--- src/rtl/nbj_correct_arb.sv ---
// Arbiter funnelling PC-correction requests from several non-branch-jump detectors
// into one correction path, with per-requester holding slots and a post-grant hold-off.
module nbj_correct_arb #(
  parameter int NUM_REQ     = 4,
  parameter int HOLD_CYCLES = 2,
  parameter int IDW         = 2
) (
  input  logic                  clk,
  input  logic                  rst,
  input  logic [NUM_REQ-1:0]    i_reqValid,
  input  logic [NUM_REQ*36-1:0] i_reqData,
  output logic [NUM_REQ-1:0]    o_reqReady,
  input  logic                  i_flush,
  output logic                  o_fire,
  output logic [35:0]           o_data_36,
  output logic [IDW-1:0]        o_grantId,
  output logic                  o_busy
);
  localparam int CNT_W = $clog2(HOLD_CYCLES + 1);

  typedef enum logic {IDLE, HOLD} state_t;

  state_t             state;
  logic [CNT_W-1:0]   cnt;
  logic [IDW-1:0]     rr_ptr;
  logic [NUM_REQ-1:0] slot_vld_p0;
  logic [35:0]        slot_data_p0 [NUM_REQ];

  logic [NUM_REQ-1:0] err_mask;
  logic [NUM_REQ-1:0] cand;
  logic [NUM_REQ-1:0] capture;
  logic [NUM_REQ-1:0] win_onehot;
  logic [IDW-1:0]     win_idx;
  logic [IDW-1:0]     scan_idx;
  logic               win_found;
  logic               grant;
  logic [IDW-1:0]     rr_next;

  // Stage p0 -> selection: errType=1 slots take priority, then round-robin from rr_ptr
  always_comb begin
    err_mask = '0;
    for (int r = 0; r < NUM_REQ; r++) begin
      err_mask[r] = slot_vld_p0[r] & slot_data_p0[r][35];
    end
  end

  assign cand = (|err_mask) ? err_mask : slot_vld_p0;

  always_comb begin
    win_idx   = '0;
    win_found = 1'b0;
    scan_idx  = '0;
    for (int k = 0; k < NUM_REQ; k++) begin
      scan_idx = IDW'((int'(rr_ptr) + k) % NUM_REQ);
      if (!win_found && cand[scan_idx]) begin
        win_found = 1'b1;
        win_idx   = scan_idx;
      end
    end
  end

  assign grant      = (state == IDLE) && (|slot_vld_p0) && !i_flush;
  assign capture    = i_reqValid & ~slot_vld_p0 & {NUM_REQ{~i_flush}};
  assign win_onehot = grant ? (NUM_REQ'(1) << win_idx) : '0;
  assign rr_next    = (win_idx == IDW'(NUM_REQ - 1)) ? '0 : win_idx + IDW'(1);

  assign o_reqReady = ~slot_vld_p0;
  assign o_busy     = (state == HOLD) || (|slot_vld_p0);

  // Stage p1: grant registers, slot occupancy and hold-off FSM
  always_ff @(posedge clk or negedge rst) begin
    if (!rst) begin
      state       <= IDLE;
      cnt         <= '0;
      rr_ptr      <= '0;
      slot_vld_p0 <= '0;
      o_fire      <= 1'b0;
      o_data_36   <= '0;
      o_grantId   <= '0;
    end else begin
      o_fire <= grant;
      if (i_flush) begin
        slot_vld_p0 <= '0;
        state       <= IDLE;
        cnt         <= '0;
      end else begin
        slot_vld_p0 <= (slot_vld_p0 | capture) & ~win_onehot;
        if (grant) begin
          state     <= HOLD;
          cnt       <= CNT_W'(HOLD_CYCLES);
          rr_ptr    <= rr_next;
          o_data_36 <= slot_data_p0[win_idx];
          o_grantId <= win_idx;
        end else if (state == HOLD) begin
          cnt <= cnt - 1'b1;
          if (cnt == CNT_W'(1)) state <= IDLE;
        end
      end
    end
  end

  always_ff @(posedge clk) begin
    for (int r = 0; r < NUM_REQ; r++) begin
      if (capture[r]) slot_data_p0[r] <= i_reqData[r*36 +: 36];
    end
  end

endmodule

--- config.mk ---
export PLATFORM = ihp-sg13g2
export DESIGN_NAME = nbj_correct_arb
export DESIGN_NICKNAME = d
export VERILOG_FILES = /design/src/rtl/nbj_correct_arb.sv
export SDC_FILE = /design/constraint.sdc
export NUM_CORES = 1
export LEC_CHECK = 0
export BUFFER_PORTS_ARGS = -buffer_cell sg13g2_buf_2
export CORE_UTILIZATION = 40
export CTS_BUF_LIST = sg13g2_buf_8 sg13g2_buf_16
export CTS_CLUSTER_DIAMETER = 120
export DETAILED_ROUTE_END_ITERATION = 12
export GPL_TIMING_DRIVEN = 0
export PLACE_DENSITY_LB_ADDON = 0.3
export SETUP_SLACK_MARGIN = 0.4
export SLEW_MARGIN = 20
export SYNTH_ARGS = -nofsm -noshare
export SYNTH_HDL_FRONTEND = slang
export SYNTH_SLANG_ARGS = --single-unit
--- constraint.sdc ---
create_clock -name clk -period 4.95 [get_ports clk]
set_clock_uncertainty 0.2 [all_clocks]
set_input_delay 0.7425 -clock clk [delete_from_list [all_inputs] [get_ports clk]]
set_output_delay 0.7425 -clock clk [all_outputs]
set_load 0.1 [all_outputs]
==> results of run 1 <==
[flip-flops by register name, indices dropped and copies added, names as in the netlist]
| signal | count |
|---|---|
| slot_vld_p0 | 4 |
| o_fire | 1 |
| slot_data_p0 | 144 |
| state | 1 |
| o_data_36 | 36 |
| cnt | 2 |
| rr_ptr | 2 |
| o_grantId | 2 |
[layout make-up]
class / count / area, sq um / area share
multi-input combinational: 443 / 5840 / 0.284
clock buffer: 49 / 1500 / 0.0731
tie: 144 / 1050 / 0.0508
sequential: 192 / 9410 / 0.457
buffer: 57 / 553 / 0.0269
timing repair buffer: 251 / 2170 / 0.106
inverter: 11 / 59.9 / 0.00291
[cells in the mapped netlist (all sizes together) (4+ instances only)]
cell type  count
and3           6
nand2b         4
or4           32
dfrbpq       192
nand2          8
inv           11
mux2         175
o21ai         84
nor2b         10
a21oi         47
nand3         10
nor2          10
a21o           4
buf           57
or2           34
[power by group through the flow]
stage / Combinational, mW / Clock [mW] / Sequential, mW
global route: 1.84 / 1.51 / 2.80
global placement: 1.65 / 0 / 2.77
detailed placement: 1.72 / 0 / 2.79
finish: 1.72 / 1.43 / 2.77
floorplan: 0.724 / 0 / 3.25
CTS: 1.73 / 1.45 / 2.77
[worst min-delay path: cells and delay by family, from the launching register on]
kind / cells / cell delay [ns]
flip-flops: 1 / 0.18
buffers and inverters: 1 / 0.04
AO/OA/AOI/OAI: 1 / 0.06
[layer usage]
layer   GRT usage  share of wire  wire length, um
Metal5          0        0.00074               29
Metal4    0.00191          0.027             1060
Metal3      0.158           0.46            18200
Metal2      0.226           0.51            20100
[cells by family after synthesis]
| kind of cell | Yosys count | share of synthesized area |
|---|---|---|
| AND/OR/NAND/NOR | 125 | 0.0831 |
| AO/OA/AOI/OAI | 141 | 0.0829 |
| other | 1 | 0.000457 |
| buffers and inverters | 68 | 0.0387 |
| flip-flops | 192 | 0.593 |
| XOR/XNOR | 2 | 0.00183 |
| multiplexers | 175 | 0.200 |
[final timing paths]
check                      cells past startpoint      startpoint  slack (ns)        endpoint
setup / recovery                              14  slot_vld_p0[0]        2.51    o_data_36[4]
hold / removal                                 2    o_grantId[1]        0.11    o_grantId[1]
setup reg to reg                              14  slot_vld_p0[0]        2.51    o_data_36[4]
hold reg to reg                                2    o_grantId[1]        0.11    o_grantId[1]
max in group asynchronous                      4             rst        3.38    o_data_36[3]
min in group asynchronous                      2             rst        0.52  slot_vld_p0[3]
[stage by stage]
step | power (mW) | std cells
floorplan | 3.97 | 847
global placement | 4.42 | 1041
detailed placement | 4.51 | 1098
CTS | 5.95 | 1147
global route | 6.15 | 1147
finish | 5.92 | 1147
==> load_flow_metrics.sql, run 1 <==
INSERT INTO impl_metrics (metric_group, metric, value, unit) VALUES
('timing', 'tightestPinTransition', '0.351', 'ns'),
('synth', 'synth_seq_area_share', '0.593', ''),
('routing', 'dr.pass1.iters', '4', ''),
('power', 'netSwitchingPower', '1.74', 'mW'),
('clocking', 'cts-root-buf', 'sg13g2_buf_8', ''),
('finish', 'mostFrequentLayoutCells', 'sg13g2_buf_2 (206), sg13g2_dfrbpq_1 (192), sg13g2_mux2_1 (175), sg13g2_tiehi (144), sg13g2_buf_1 (92)', ''),
('floorplanning', 'placement_rows', '52', ''),
('floorplanning', 'fp.coreArea', '39100', 'sq um'),
('timing', 'worst_slack', '2.51', 'ns'),
('synth', 'yosysUniqueCellTypes', '29', ''),
('global_route', 'grtUsageTotal', '0.0947', ''),
('synth', 'synthesis.area_per_instance', '22.5', 'sq um'),
('place', 'post_dp_cell_area', '19100', 'sq um'),
('critical_path', 'start_kind', 'flip-flop', ''),
('synth', 'netlist_instances', '704', ''),
('synth', 'ys_top_cells_by_area', 'sg13g2_dfrbpq_1 (59%), sg13g2_mux2_1 (20%), sg13g2_o21ai_1 (4.8%), sg13g2_or4_1 (2.9%), sg13g2_a21oi_1 (2.7%)', ''),
('critical_path', 'critPathKind', 'flip-flop to flip-flop', ''),
('global_route', 'antenna_found_initial', '0', ''),
('timing', 'holdWs', '0.111', 'ns'),
('floorplanning', 'num_io_pins', '195', ''),
('timing', 'min_period_over_period', '0.492', ''),
('power', 'pwr-share-seq', '0.468', ''),
('floorplanning', 'dieArea', '54800', 'sq um'),
('clocking', 'cts_repair_resize_count', '0', ''),
('synth', 'synth_top_cell_area_share', '0.593', ''),
('finish', 'syn2layout_area_growth', '29.7', '%'),
('finish', 'layout.core_utilization', '0.527', ''),
('critical_path', 'crit_path_max_fanout', '8', ''),
('critical_path', 'timing.critical_path.arrival', '2.48', 'ns'),
('finish', 'drive_gt1_frac', '0.232', ''),
('flow_run', 'max_cap_viol_count', '0', ''),
('power', 'vdd.ir_drop.worst', '0.00428', 'V'),
('timing', 'achievable-frequency', '0.410', 'GHz'),
('power', 'p_leak', '1300', 'nW'),
('floorplanning', 'die_y', '234', 'um'),
('synth', 'synth_top_cell_by_area', 'sg13g2_dfrbpq_1', ''),
('critical_path', 'cell_class_contributing_the_biggest_share_of_worst_path_delay', 'buffers and inverters', ''),
('timing', 'post_layout_min_period', '2.44', 'ns'),
('critical_path', 'cpMostUsedCell', 'sg13g2_buf_1', ''),
('power', 'netSwitchingFraction', '0.294', ''),
('critical_path', 'critPathMaxStageDelay', '0.23', 'ns'),
('outcome', 'run_status', 'complete, but fails checks', ''),
('timing', 'fanout_violations', '1', ''),
('power', 'power_density', '288', 'nW/um^2'),
('clocking', 'cts_tree', 'built', ''),
('outcome', 'failed_checks', 'fanout limit', ''),
('floorplanning', 'chipWidth', '234', 'um'),
('critical_path', 'end_kind', 'flip-flop', ''),
('place', 'place_congestion', '0.531', ''),
('clocking', 'h_tree_depth', '5', ''),
('min_path', 'timing.hold.worst.class', 'flip-flop to flip-flop', ''),
('power', 'internal_power', '4.18', 'mW'),
('global_route', 'gr-total-overflow', '0', ''),
('routing', 'route.antenna.remaining_nets', '0', ''),
('critical_path', 'timing.critical_path.cells', 'buf_2 -> buf_1 -> a22oi_1 -> nand3_1 -> and2_1 -> nor2b_1 -> buf_1 -> nor2_1 -> buf_4 -> buf_1 -> buf_2 -> buf_1 -> o21ai_1 -> a21oi_1', ''),
('clocking', 'tritoncts.num_buffers', '49', ''),
('finish', 'antenna_cell_count', '0', ''),
('synth', 'synthesis.area', '15900', 'sq um'),
('critical_path', 'cp_num_buf_inv', '7', ''),
('timing', 'number_of_setup_violations_in_the_final_report', '0', ''),
('timing', 'rsz0062_at_grt', 'false', ''),
('place', 'dp_worst_setup_slack', '2.28', 'ns'),
('finish', 'fill_cells', '2149', ''),
('timing', 'timing.max_slew.rel_slack', '0.860', ''),
('global_route', 'maximum_number_of_pins_on_one_net_before_global_route_repair', '17', ''),
('routing', 'detail_route.drc_violations', '0', ''),
('synth', 'total_of_warnings_raised_by_yosys', '1', ''),
('place', 'placement.io_buffers', '194', ''),
('global_route', 'grt_pass1_vias', '7085', ''),
('power', 'pwr-share-comb', '0.290', ''),
('clocking', 'cts_num_sinks', '192', '');
Power figures use the tool's default switching activity.
==> run 2: changes to the inputs <==
ABC_AREA = 1   (was not set)
clock period = 2.5 ns   (was 4.95 ns; I/O delays follow)
==> run 2 against run 1 <==
Net effect: the flow still finishes with violations (fanout limit); sequential share of layout area is 9.3 points lower; sequential power rose by 110%; register-to-register slack lost 2.1 ns; flip-flop and latch count unchanged; highest routed layer is now Metal4; cell count grew 35%; critical endpoint unchanged.
==> load_flow_metrics.sql, run 2 <==
INSERT INTO impl_metrics (metric_group, metric, value, unit) VALUES
('finish', 'fin_nets', '1698', ''),
('timing', 'holdWs', '0.0202', 'ns'),
('critical_path', 'critical_path.slowest_cell', 'sg13g2_nand3_1', ''),
('floorplanning', 'fp.coreArea', '41000', 'sq um'),
('outcome', 'run_status', 'complete, but fails checks', ''),
('finish', 'layout_commonest_cell', 'sg13g2_buf_2', ''),
('global_route', 'grt_pass1_wl', '69200', 'um'),
('critical_path', 'worstRegToRegCells', '19', ''),
('clocking', 'clk_transition_reported_paths', '0.03', 'ns'),
('clocking', 'cts-root-buf', 'sg13g2_buf_8', ''),
('finish', 'largest_registers', 'slot_data_p0 (144), o_data_36 (36), slot_vld_p0 (4)', ''),
('critical_path', 'worstSetupStartpoint', 'slot_data_p0[1][35]', ''),
('timing', 'rsz0062_at_grt', 'true', ''),
('flow_run', 'max_cap_viol_count', '0', ''),
('finish', 'layout.core_utilization', '0.632', ''),
('clocking', 'cts_max_path_buffers', '3', ''),
('critical_path', 'critPathMaxStageDelay', '0.22', 'ns'),
('clocking', 'cts_tree', 'built', ''),
('critical_path', 'critical_path.endpoint', 'o_data_36[4]', ''),
('floorplanning', 'nWellTaps', '0', ''),
('timing', 'tightestPinTransition', '0.395', 'ns'),
('global_route', 'grtUsageTotal', '0.110', ''),
('synth', 'netlist_instances', '886', ''),
('synth', 'synth_top_cell_by_area', 'sg13g2_dfrbpq_1', ''),
('global_route', 'gr-total-overflow', '0', ''),
('floorplanning', 'die_y', '240', 'um'),
('power', 'power.total', '19.2', 'mW'),
('synth', 'synthesis.area_per_instance', '19.0', 'sq um'),
('place', 'number_of_placed_instances_taps_included', '1285', ''),
('critical_path', 'timing.critical_path.arrival', '2.20', 'ns'),
('finish', 'registers.top_by_ff_count', 'slot_data_p0', ''),
('finish', 'mostFrequentLayoutCells', 'sg13g2_buf_2 (211), sg13g2_dfrbpq_1 (184), sg13g2_nand3_1 (160), sg13g2_dlygate4sd3_1 (147), sg13g2_tiehi (144)', ''),
('routing', 'route.antenna.remaining_nets', '0', ''),
('critical_path', 'cpMostUsedCell', 'sg13g2_nand2_2', ''),
('synth', 'post-synth-top-count-cell', 'sg13g2_dfrbpq_1', ''),
('clocking', 'clock_latency', '0.38', 'ns'),
('power', 'p_leak', '1200', 'nW'),
('routing', 'detail_route.drc_violations', '0', ''),
('timing', 'post_layout_min_period', '2.14', 'ns'),
('timing', 'achievable-frequency', '0.468', 'GHz'),
('routing', 'dr.pass1.iters', '4', ''),
('routing', 'drtIter0Drc', '626', ''),
('power', 'power_density', '742', 'nW/um^2'),
('place', 'place_congestion', '0.528', ''),
('min_path', 'timing.hold.worst.class', 'input pin to flip-flop', ''),
('global_route', 'grt_pass1_vias', '8751', ''),
('outcome', 'failed_checks', 'fanout limit', ''),
('critical_path', 'critPathKind', 'flip-flop to flip-flop', ''),
('global_route', 'antenna_found_initial', '0', ''),
('timing', 'number_of_setup_violations_in_the_final_report', '0', ''),
('floorplanning', 'num_io_pins', '195', ''),
('critical_path', 'cp_data_required_time', '2.56', 'ns'),
('routing', 'routed-via-count', '8291', ''),
('floorplanning', 'placement_rows', '53', ''),
('floorplanning', 'initial_utilization', '0.410', ''),
('place', 'placement.io_buffers', '193', ''),
('routing', 'detail_route.wirelength', '48900', 'um'),
('timing', 'final_hold_viol_count', '0', ''),
('critical_path', 'end_kind', 'flip-flop', ''),
('finish', 'antenna_cell_count', '0', ''),
('finish', 'drive_gt1_frac', '0.277', ''),
('synth', 'yosysUniqueCellTypes', '25', ''),
('finish', 'post_layout_nonfiller_instances', '1545', ''),
('clocking', 'tritoncts.num_buffers', '49', ''),
('synth', 'synthesis.area', '16800', 'sq um'),
('routing', 'route.detailed.vias_per_inst', '5.37', ''),
('synth', 'total_of_warnings_raised_by_yosys', '1', ''),
('synth', 'ys_top_cells_by_area', 'sg13g2_dfrbpq_1 (56%), sg13g2_mux2_1 (13%), sg13g2_nand3_1 (8.6%), sg13g2_nor2b_1 (3.6%), sg13g2_nor2_1 (2.7%)', ''),
('place', 'place.detailed.hpwl', '35600', 'um'),
('critical_path', 'timing.critical_path.cells', 'nand2_2 -> buf_1 -> buf_1 -> nand3_1 -> nand2_2 -> buf_2 -> nand2_2 -> nor3_2 -> nand2_1 -> nand2_2 -> nor2_2 -> buf_8 -> buf_16 -> buf_16 -> buf_16 -> nand3_1 -> nand3_1 -> nor2b_1 -> nor2b_2', ''),
('global_route', 'maximum_number_of_pins_on_one_net_before_global_route_repair', '17', ''),
('routing', 'drt-wirelength-per-cell', '31.6', 'um'),
('synth', 'yosys_most_used_dff', 'sg13g2_dfrbpq_1', ''),
('critical_path', 'rrSetupSlack', '0.36', 'ns'),
('synth', 'postSynthRegisterBits', '192', ''),
('power', 'vdd.ir_drop.worst', '0.0195', 'V'),
('synth', 'synth_seq_area_share', '0.560', ''),
('synth', 'synth.cells.most_frequent', 'sg13g2_dfrbpq_1 (192), sg13g2_nand3_1 (160), sg13g2_mux2_1 (123)', ''),
('finish', 'largest_register_ff_count', '144', ''),
('critical_path', 'crit_path_max_fanout', '8', ''),
('timing', 'timing.final.max_slew_violations', '0', ''),
('critical_path', 'reg2reg_to', 'o_data_36[4]', ''),
('clocking', 'cts_num_sinks', '192', ''),
('floorplanning', 'chipWidth', '240', 'um'),
('floorplanning', 'dieArea', '57600', 'sq um'),
('timing', 'timing.max_slew.rel_slack', '0.842', ''),
('clocking', 'h_tree_depth', '5', ''),
('critical_path', 'start_kind', 'flip-flop', ''),
('finish', 'syn2layout_area_growth', '54.0', '%'),
('timing', 'fanout_violations', '1', ''),
('timing', 'min_period_over_period', '0.855', ''),
('critical_path', 'r2r-start', 'slot_data_p0[1][35]', ''),
('synth', 'synth_top_cell_area_share', '0.560', '');
run 2: stage by stage:
step | worst slack, ns | TNS (ns) | instance area, sq um
3_5_place_dp | -0.0533 | -0.372 | 20100
3_3_place_gp | 0.338 | 0 | 19600
5_1_grt | 0.206 | 0 | 25900
2_1_floorplan | 0.802 | 0 | 17800
6_report | 0.363 | 0 | 25900
4_1_cts | 0.371 | 0 | 24600
run 2: cells by family after synthesis:
logic type | count (synthesis) | synth area share
multiplexers | 123 | 0.133
buffers and inverters | 94 | 0.0522
other | 1 | 0.000432
AO/OA/AOI/OAI | 47 | 0.0259
flip-flops | 192 | 0.560
XOR/XNOR | 1 | 0.000863
AND/OR/NAND/NOR | 428 | 0.228
run 2: per-layer routing:
metal,part of all wire,vias to the layer above,wire length (um),GRT usage
Metal1,-,4312,-,-
Metal2,0.53,3789,25900,0.269
Metal3,0.43,190,21100,0.174
Metal4,0.038,0,1870,0.00607
Metal5,0,-,0,0
run 2: power by group:
group | internal (mW) | switching (mW) | total, mW
Clock | 1.90 | 0.972 | 2.87
Sequential | 5.52 | 0.358 | 5.88
Combinational | 5.27 | 5.20 | 10.5
run 2: how the worst min path moves through the flow:
stage / startpoint / end / slack (ns) / cells past startpoint
final: i_reqData[2] / slot_data_p0[0][2] / 0.02 / 2
after global placement: o_grantId[1] / o_grantId[1] / 0.08 / 2
after detailed placement: o_grantId[0] / o_grantId[0] / 0.08 / 2
after CTS: i_reqData[35] / slot_data_p0[0][35] / 0.0006 / 2
after floorplan: slot_data_p0[0][10] / slot_data_p0[0][10] / 0.07 / 2
after global routing: i_reqData[2] / slot_data_p0[0][2] / 0.006 / 2
run 2: final cells by class:
cell class              count  area, sq um
fillers                  1954        15100
flip-flops and latches    192         9420
multi-input cells         599         6660
repair buffers            467         6090
clock buffers              49         1500
tie cells                 144         1050
plain buffers              60          985
inverters                  34          189
run 2: critical path, delay by kind of cell, from the launching register on:
kind                   cells  cell delay [ns]
and+or+nand+nor           12             1.03
buffers and inverters      7             0.59
DFF                        1             0.20
run 2: timing repair:
item                                   4_1_cts  5_1_grt
pin swaps                                   31       66
resized for setup                           93       94
setup endpoints to repair                   48       56
endpoints found under the hold margin      139        8
hold buffers                               139        8
setup buffers                               33       31
==> run 3: changes to the inputs <==
PLACE_DENSITY = 0.58   (was not set)
PLACE_DENSITY_LB_ADDON = not set   (was 0.3)
==> run 3 against run 2 <==
Net effect: the flow still finishes with violations (fanout limit); routed wire length fell by 2.4%; combinational power fell by 11%; clock-buffer cell count did not move; critical path type unchanged.
==> load_flow_metrics.sql, run 3 (synthesis results as in run 2) <==
INSERT INTO impl_metrics (metric_group, metric, value, unit) VALUES
('global_route', 'grt_pass1_vias', '8624', ''),
('place', 'post_dp_cell_area', '20100', 'sq um'),
('power', 'p_clk_frac', '0.158', ''),
('finish', 'mostFrequentLayoutCells', 'sg13g2_buf_2 (211), sg13g2_dfrbpq_1 (184), sg13g2_nand3_1 (160), sg13g2_dlygate4sd3_1 (147), sg13g2_tiehi (144)', ''),
('floorplanning', 'nWellTaps', '0', ''),
('routing', 'detail_route.drc_violations', '0', ''),
('floorplanning', 'placement_rows', '53', ''),
('floorplanning', 'die_y', '240', 'um'),
('timing', 'finalSetupTns', '0', 'ns'),
('floorplanning', 'fp.coreArea', '41000', 'sq um'),
('place', 'placement.io_buffers', '193', ''),
('timing', 'number_of_setup_violations_in_the_final_report', '0', ''),
('power', 'internal_power', '11.8', 'mW'),
('finish', 'drive_gt1_frac', '0.269', ''),
('timing', 'min_period_over_period', '0.882', ''),
('timing', 'rsz0062_at_grt', 'true', ''),
('clocking', 'h_tree_depth', '5', ''),
('power', 'netSwitchingFraction', '0.347', ''),
('routing', 'routed-via-count', '8134', ''),
('global_route', 'grtUsageTotal', '0.109', ''),
('critical_path', 'start_kind', 'flip-flop', ''),
('critical_path', 'timing.critical_path.arrival', '2.27', 'ns'),
('routing', 'dr.pass1.iters', '4', ''),
('finish', 'registers.top_by_ff_count', 'slot_data_p0', ''),
('clocking', 'tritoncts.num_buffers', '49', ''),
('min_path', 'timing.hold.worst.class', 'input pin to flip-flop', ''),
('global_route', 'maximum_number_of_pins_on_one_net_before_global_route_repair', '17', ''),
('routing', 'wl_metal3', '21600', 'um'),
('flow_run', 'max_cap_viol_count', '0', ''),
('place', 'place_congestion', '0.519', ''),
('power', 'netSwitchingPower', '6.26', 'mW'),
('clocking', 'cts_num_sinks', '192', ''),
('clocking', 'cts_tree', 'built', ''),
('finish', 'layout_commonest_cell', 'sg13g2_buf_2', ''),
('timing', 'post_layout_min_period', '2.21', 'ns'),
('routing', 'metal4_wirelength', '1180', 'um'),
('power', 'power.total', '18.0', 'mW'),
('routing', 'route.antenna.remaining_nets', '0', ''),
('place', 'place.detailed.hpwl', '35900', 'um'),
('critical_path', 'critical_path.slowest_cell', 'sg13g2_nand3_1', ''),
('outcome', 'run_status', 'complete, but fails checks', ''),
('critical_path', 'timing.critical_path.cells', 'buf_2 -> inv_2 -> buf_4 -> nand3_1 -> nand2_1 -> buf_1 -> nand2_2 -> nor3_2 -> nand2_1 -> nand2_2 -> nor2_2 -> buf_8 -> buf_16 -> buf_8 -> buf_8 -> nand3_1 -> nand3_1 -> nor2b_1 -> nor2b_2', ''),
('timing', 'final_hold_viol_count', '0', ''),
('timing', 'tightestPinTransition', '0.416', 'ns'),
('clocking', 'cts_max_path_buffers', '3', ''),
('critical_path', 'critPathKind', 'flip-flop to flip-flop', ''),
('critical_path', 'cp_data_required_time', '2.56', 'ns'),
('critical_path', 'crit_path_max_fanout', '8', ''),
('global_route', 'grt_pass1_wl', '68200', 'um'),
('power', 'pwr-share-seq', '0.325', ''),
('routing', 'drtIter0Drc', '419', ''),
('floorplanning', 'dieArea', '57600', 'sq um'),
('timing', 'timing.max_slew.rel_slack', '0.834', ''),
('power', 'pwr-share-comb', '0.516', ''),
('critical_path', 'critPathMaxStageDelay', '0.24', 'ns'),
('power', 'power_density', '714', 'nW/um^2'),
('finish', 'largest_register_ff_count', '144', ''),
('clocking', 'clock_latency', '0.38', 'ns'),
('finish', 'finish.instance_area', '25200', 'sq um'),
('timing', 'fanout_violations', '1', ''),
('clocking', 'clk_transition_reported_paths', '0.03', 'ns'),
('power', 'p_leak', '1210', 'nW'),
('floorplanning', 'chipWidth', '240', 'um'),
('finish', 'layout.core_utilization', '0.616', ''),
('floorplanning', 'num_io_pins', '195', ''),
('place', 'number_of_placed_instances_taps_included', '1285', ''),
('critical_path', 'end_kind', 'flip-flop', ''),
('floorplanning', 'initial_utilization', '0.410', ''),
('routing', 'detail_route.wirelength', '47700', 'um'),
('finish', 'fill_cells', '2071', ''),
('power', 'vdd.ir_drop.worst', '0.0191', 'V'),
('routing', 'top_layer_used', 'Metal4', ''),
('finish', 'antenna_cell_count', '0', ''),
('global_route', 'antenna_found_initial', '0', ''),
('timing', 'timing.final.max_slew_violations', '0', ''),
('routing', 'drt-wirelength-per-cell', '31.3', 'um'),
('outcome', 'failed_checks', 'fanout limit', ''),
('finish', 'syn2layout_area_growth', '50.1', '%'),
('clocking', 'cts-root-buf', 'sg13g2_buf_8', ''),
('global_route', 'gr-total-overflow', '0', ''),
('timing', 'achievable-frequency', '0.453', 'GHz'),
('finish', 'fin_nets', '1677', ''),
('finish', 'post_layout_nonfiller_instances', '1524', ''),
('routing', 'drt-metal2-wl', '25000', 'um'),
('finish', 'largest_registers', 'slot_data_p0 (144), o_data_36 (36), slot_vld_p0 (4)', ''),
('routing', 'route.detailed.vias_per_inst', '5.34', '');
## run 3: cell count changes in the layout (fill, tap and decap cells not counted), sizes merged
cell,delta
buf,-21
## run 3: area by class of cell
type                       count  area [sq um]  share of cell area
tie                          144          1050              0.0414
inverter                      34           187             0.00741
buffer                        60           878              0.0348
sequential                   192          9420               0.373
timing repair buffer         446          5570               0.221
clock buffer                  49          1500              0.0596
multi-input combinational    599          6630               0.263
## run 3: worst paths after layout
kind | startpoint | cells after the start | end | slack (ns)
setup / recovery | rr_ptr[0] | 19 | o_data_36[5] | 0.29
hold / removal | i_flush | 2 | o_fire | 0.06
setup reg to reg | rr_ptr[0] | 19 | o_data_36[5] | 0.29
hold reg to reg | o_grantId[0] | 2 | o_grantId[0] | 0.09
max in group asynchronous | rst | 4 | o_data_36[12] | 1.22
min in group asynchronous | rst | 2 | o_data_36[19] | 0.32
## run 3: metrics by stage
stage	hold WS [ns]	setup WS [ns]
global placement	0.0765	0.364
floorplan	0.0692	0.802
detailed placement	0.0828	-0.115
CTS	0.00134	0.329
global route	0.0366	0.168
finish	0.0650	0.294
## run 3: per-layer routing
| layer | vias to the layer above | global-route usage |
|---|---|---|
| Metal1 | 4278 | - |
| Metal2 | 3702 | 0.266 |
| Metal3 | 154 | 0.179 |
| Metal5 | - | 0 |
| Metal4 | 0 | 0 |
## run 3: what timing repair did
action,4_1_cts,5_1_grt
hold endpoints to repair,144,3
hold buffers,144,3
setup buffers,28,15
gates resized for setup,75,73
setup endpoints to repair,41,56
pin swaps,21,35
## run 3: power by group through the flow
stage | logic (mW) | registers [mW] | clock network (mW)
5_1_grt | 9.94 | 5.94 | 3.00
3_3_place_gp | 6.57 | 5.88 | 0
3_5_place_dp | 7.02 | 5.90 | 0
2_1_floorplan | 3.69 | 6.82 | 0
4_1_cts | 7.99 | 5.87 | 2.87
6_report | 9.31 | 5.86 | 2.86
## run 3: worst max-delay path, delay by kind of cell, from the launching register on
family                 cells  cell delay, ns
and+or+nand+nor           11            1.04
DFF                        1            0.17
buffers and inverters      8            0.69
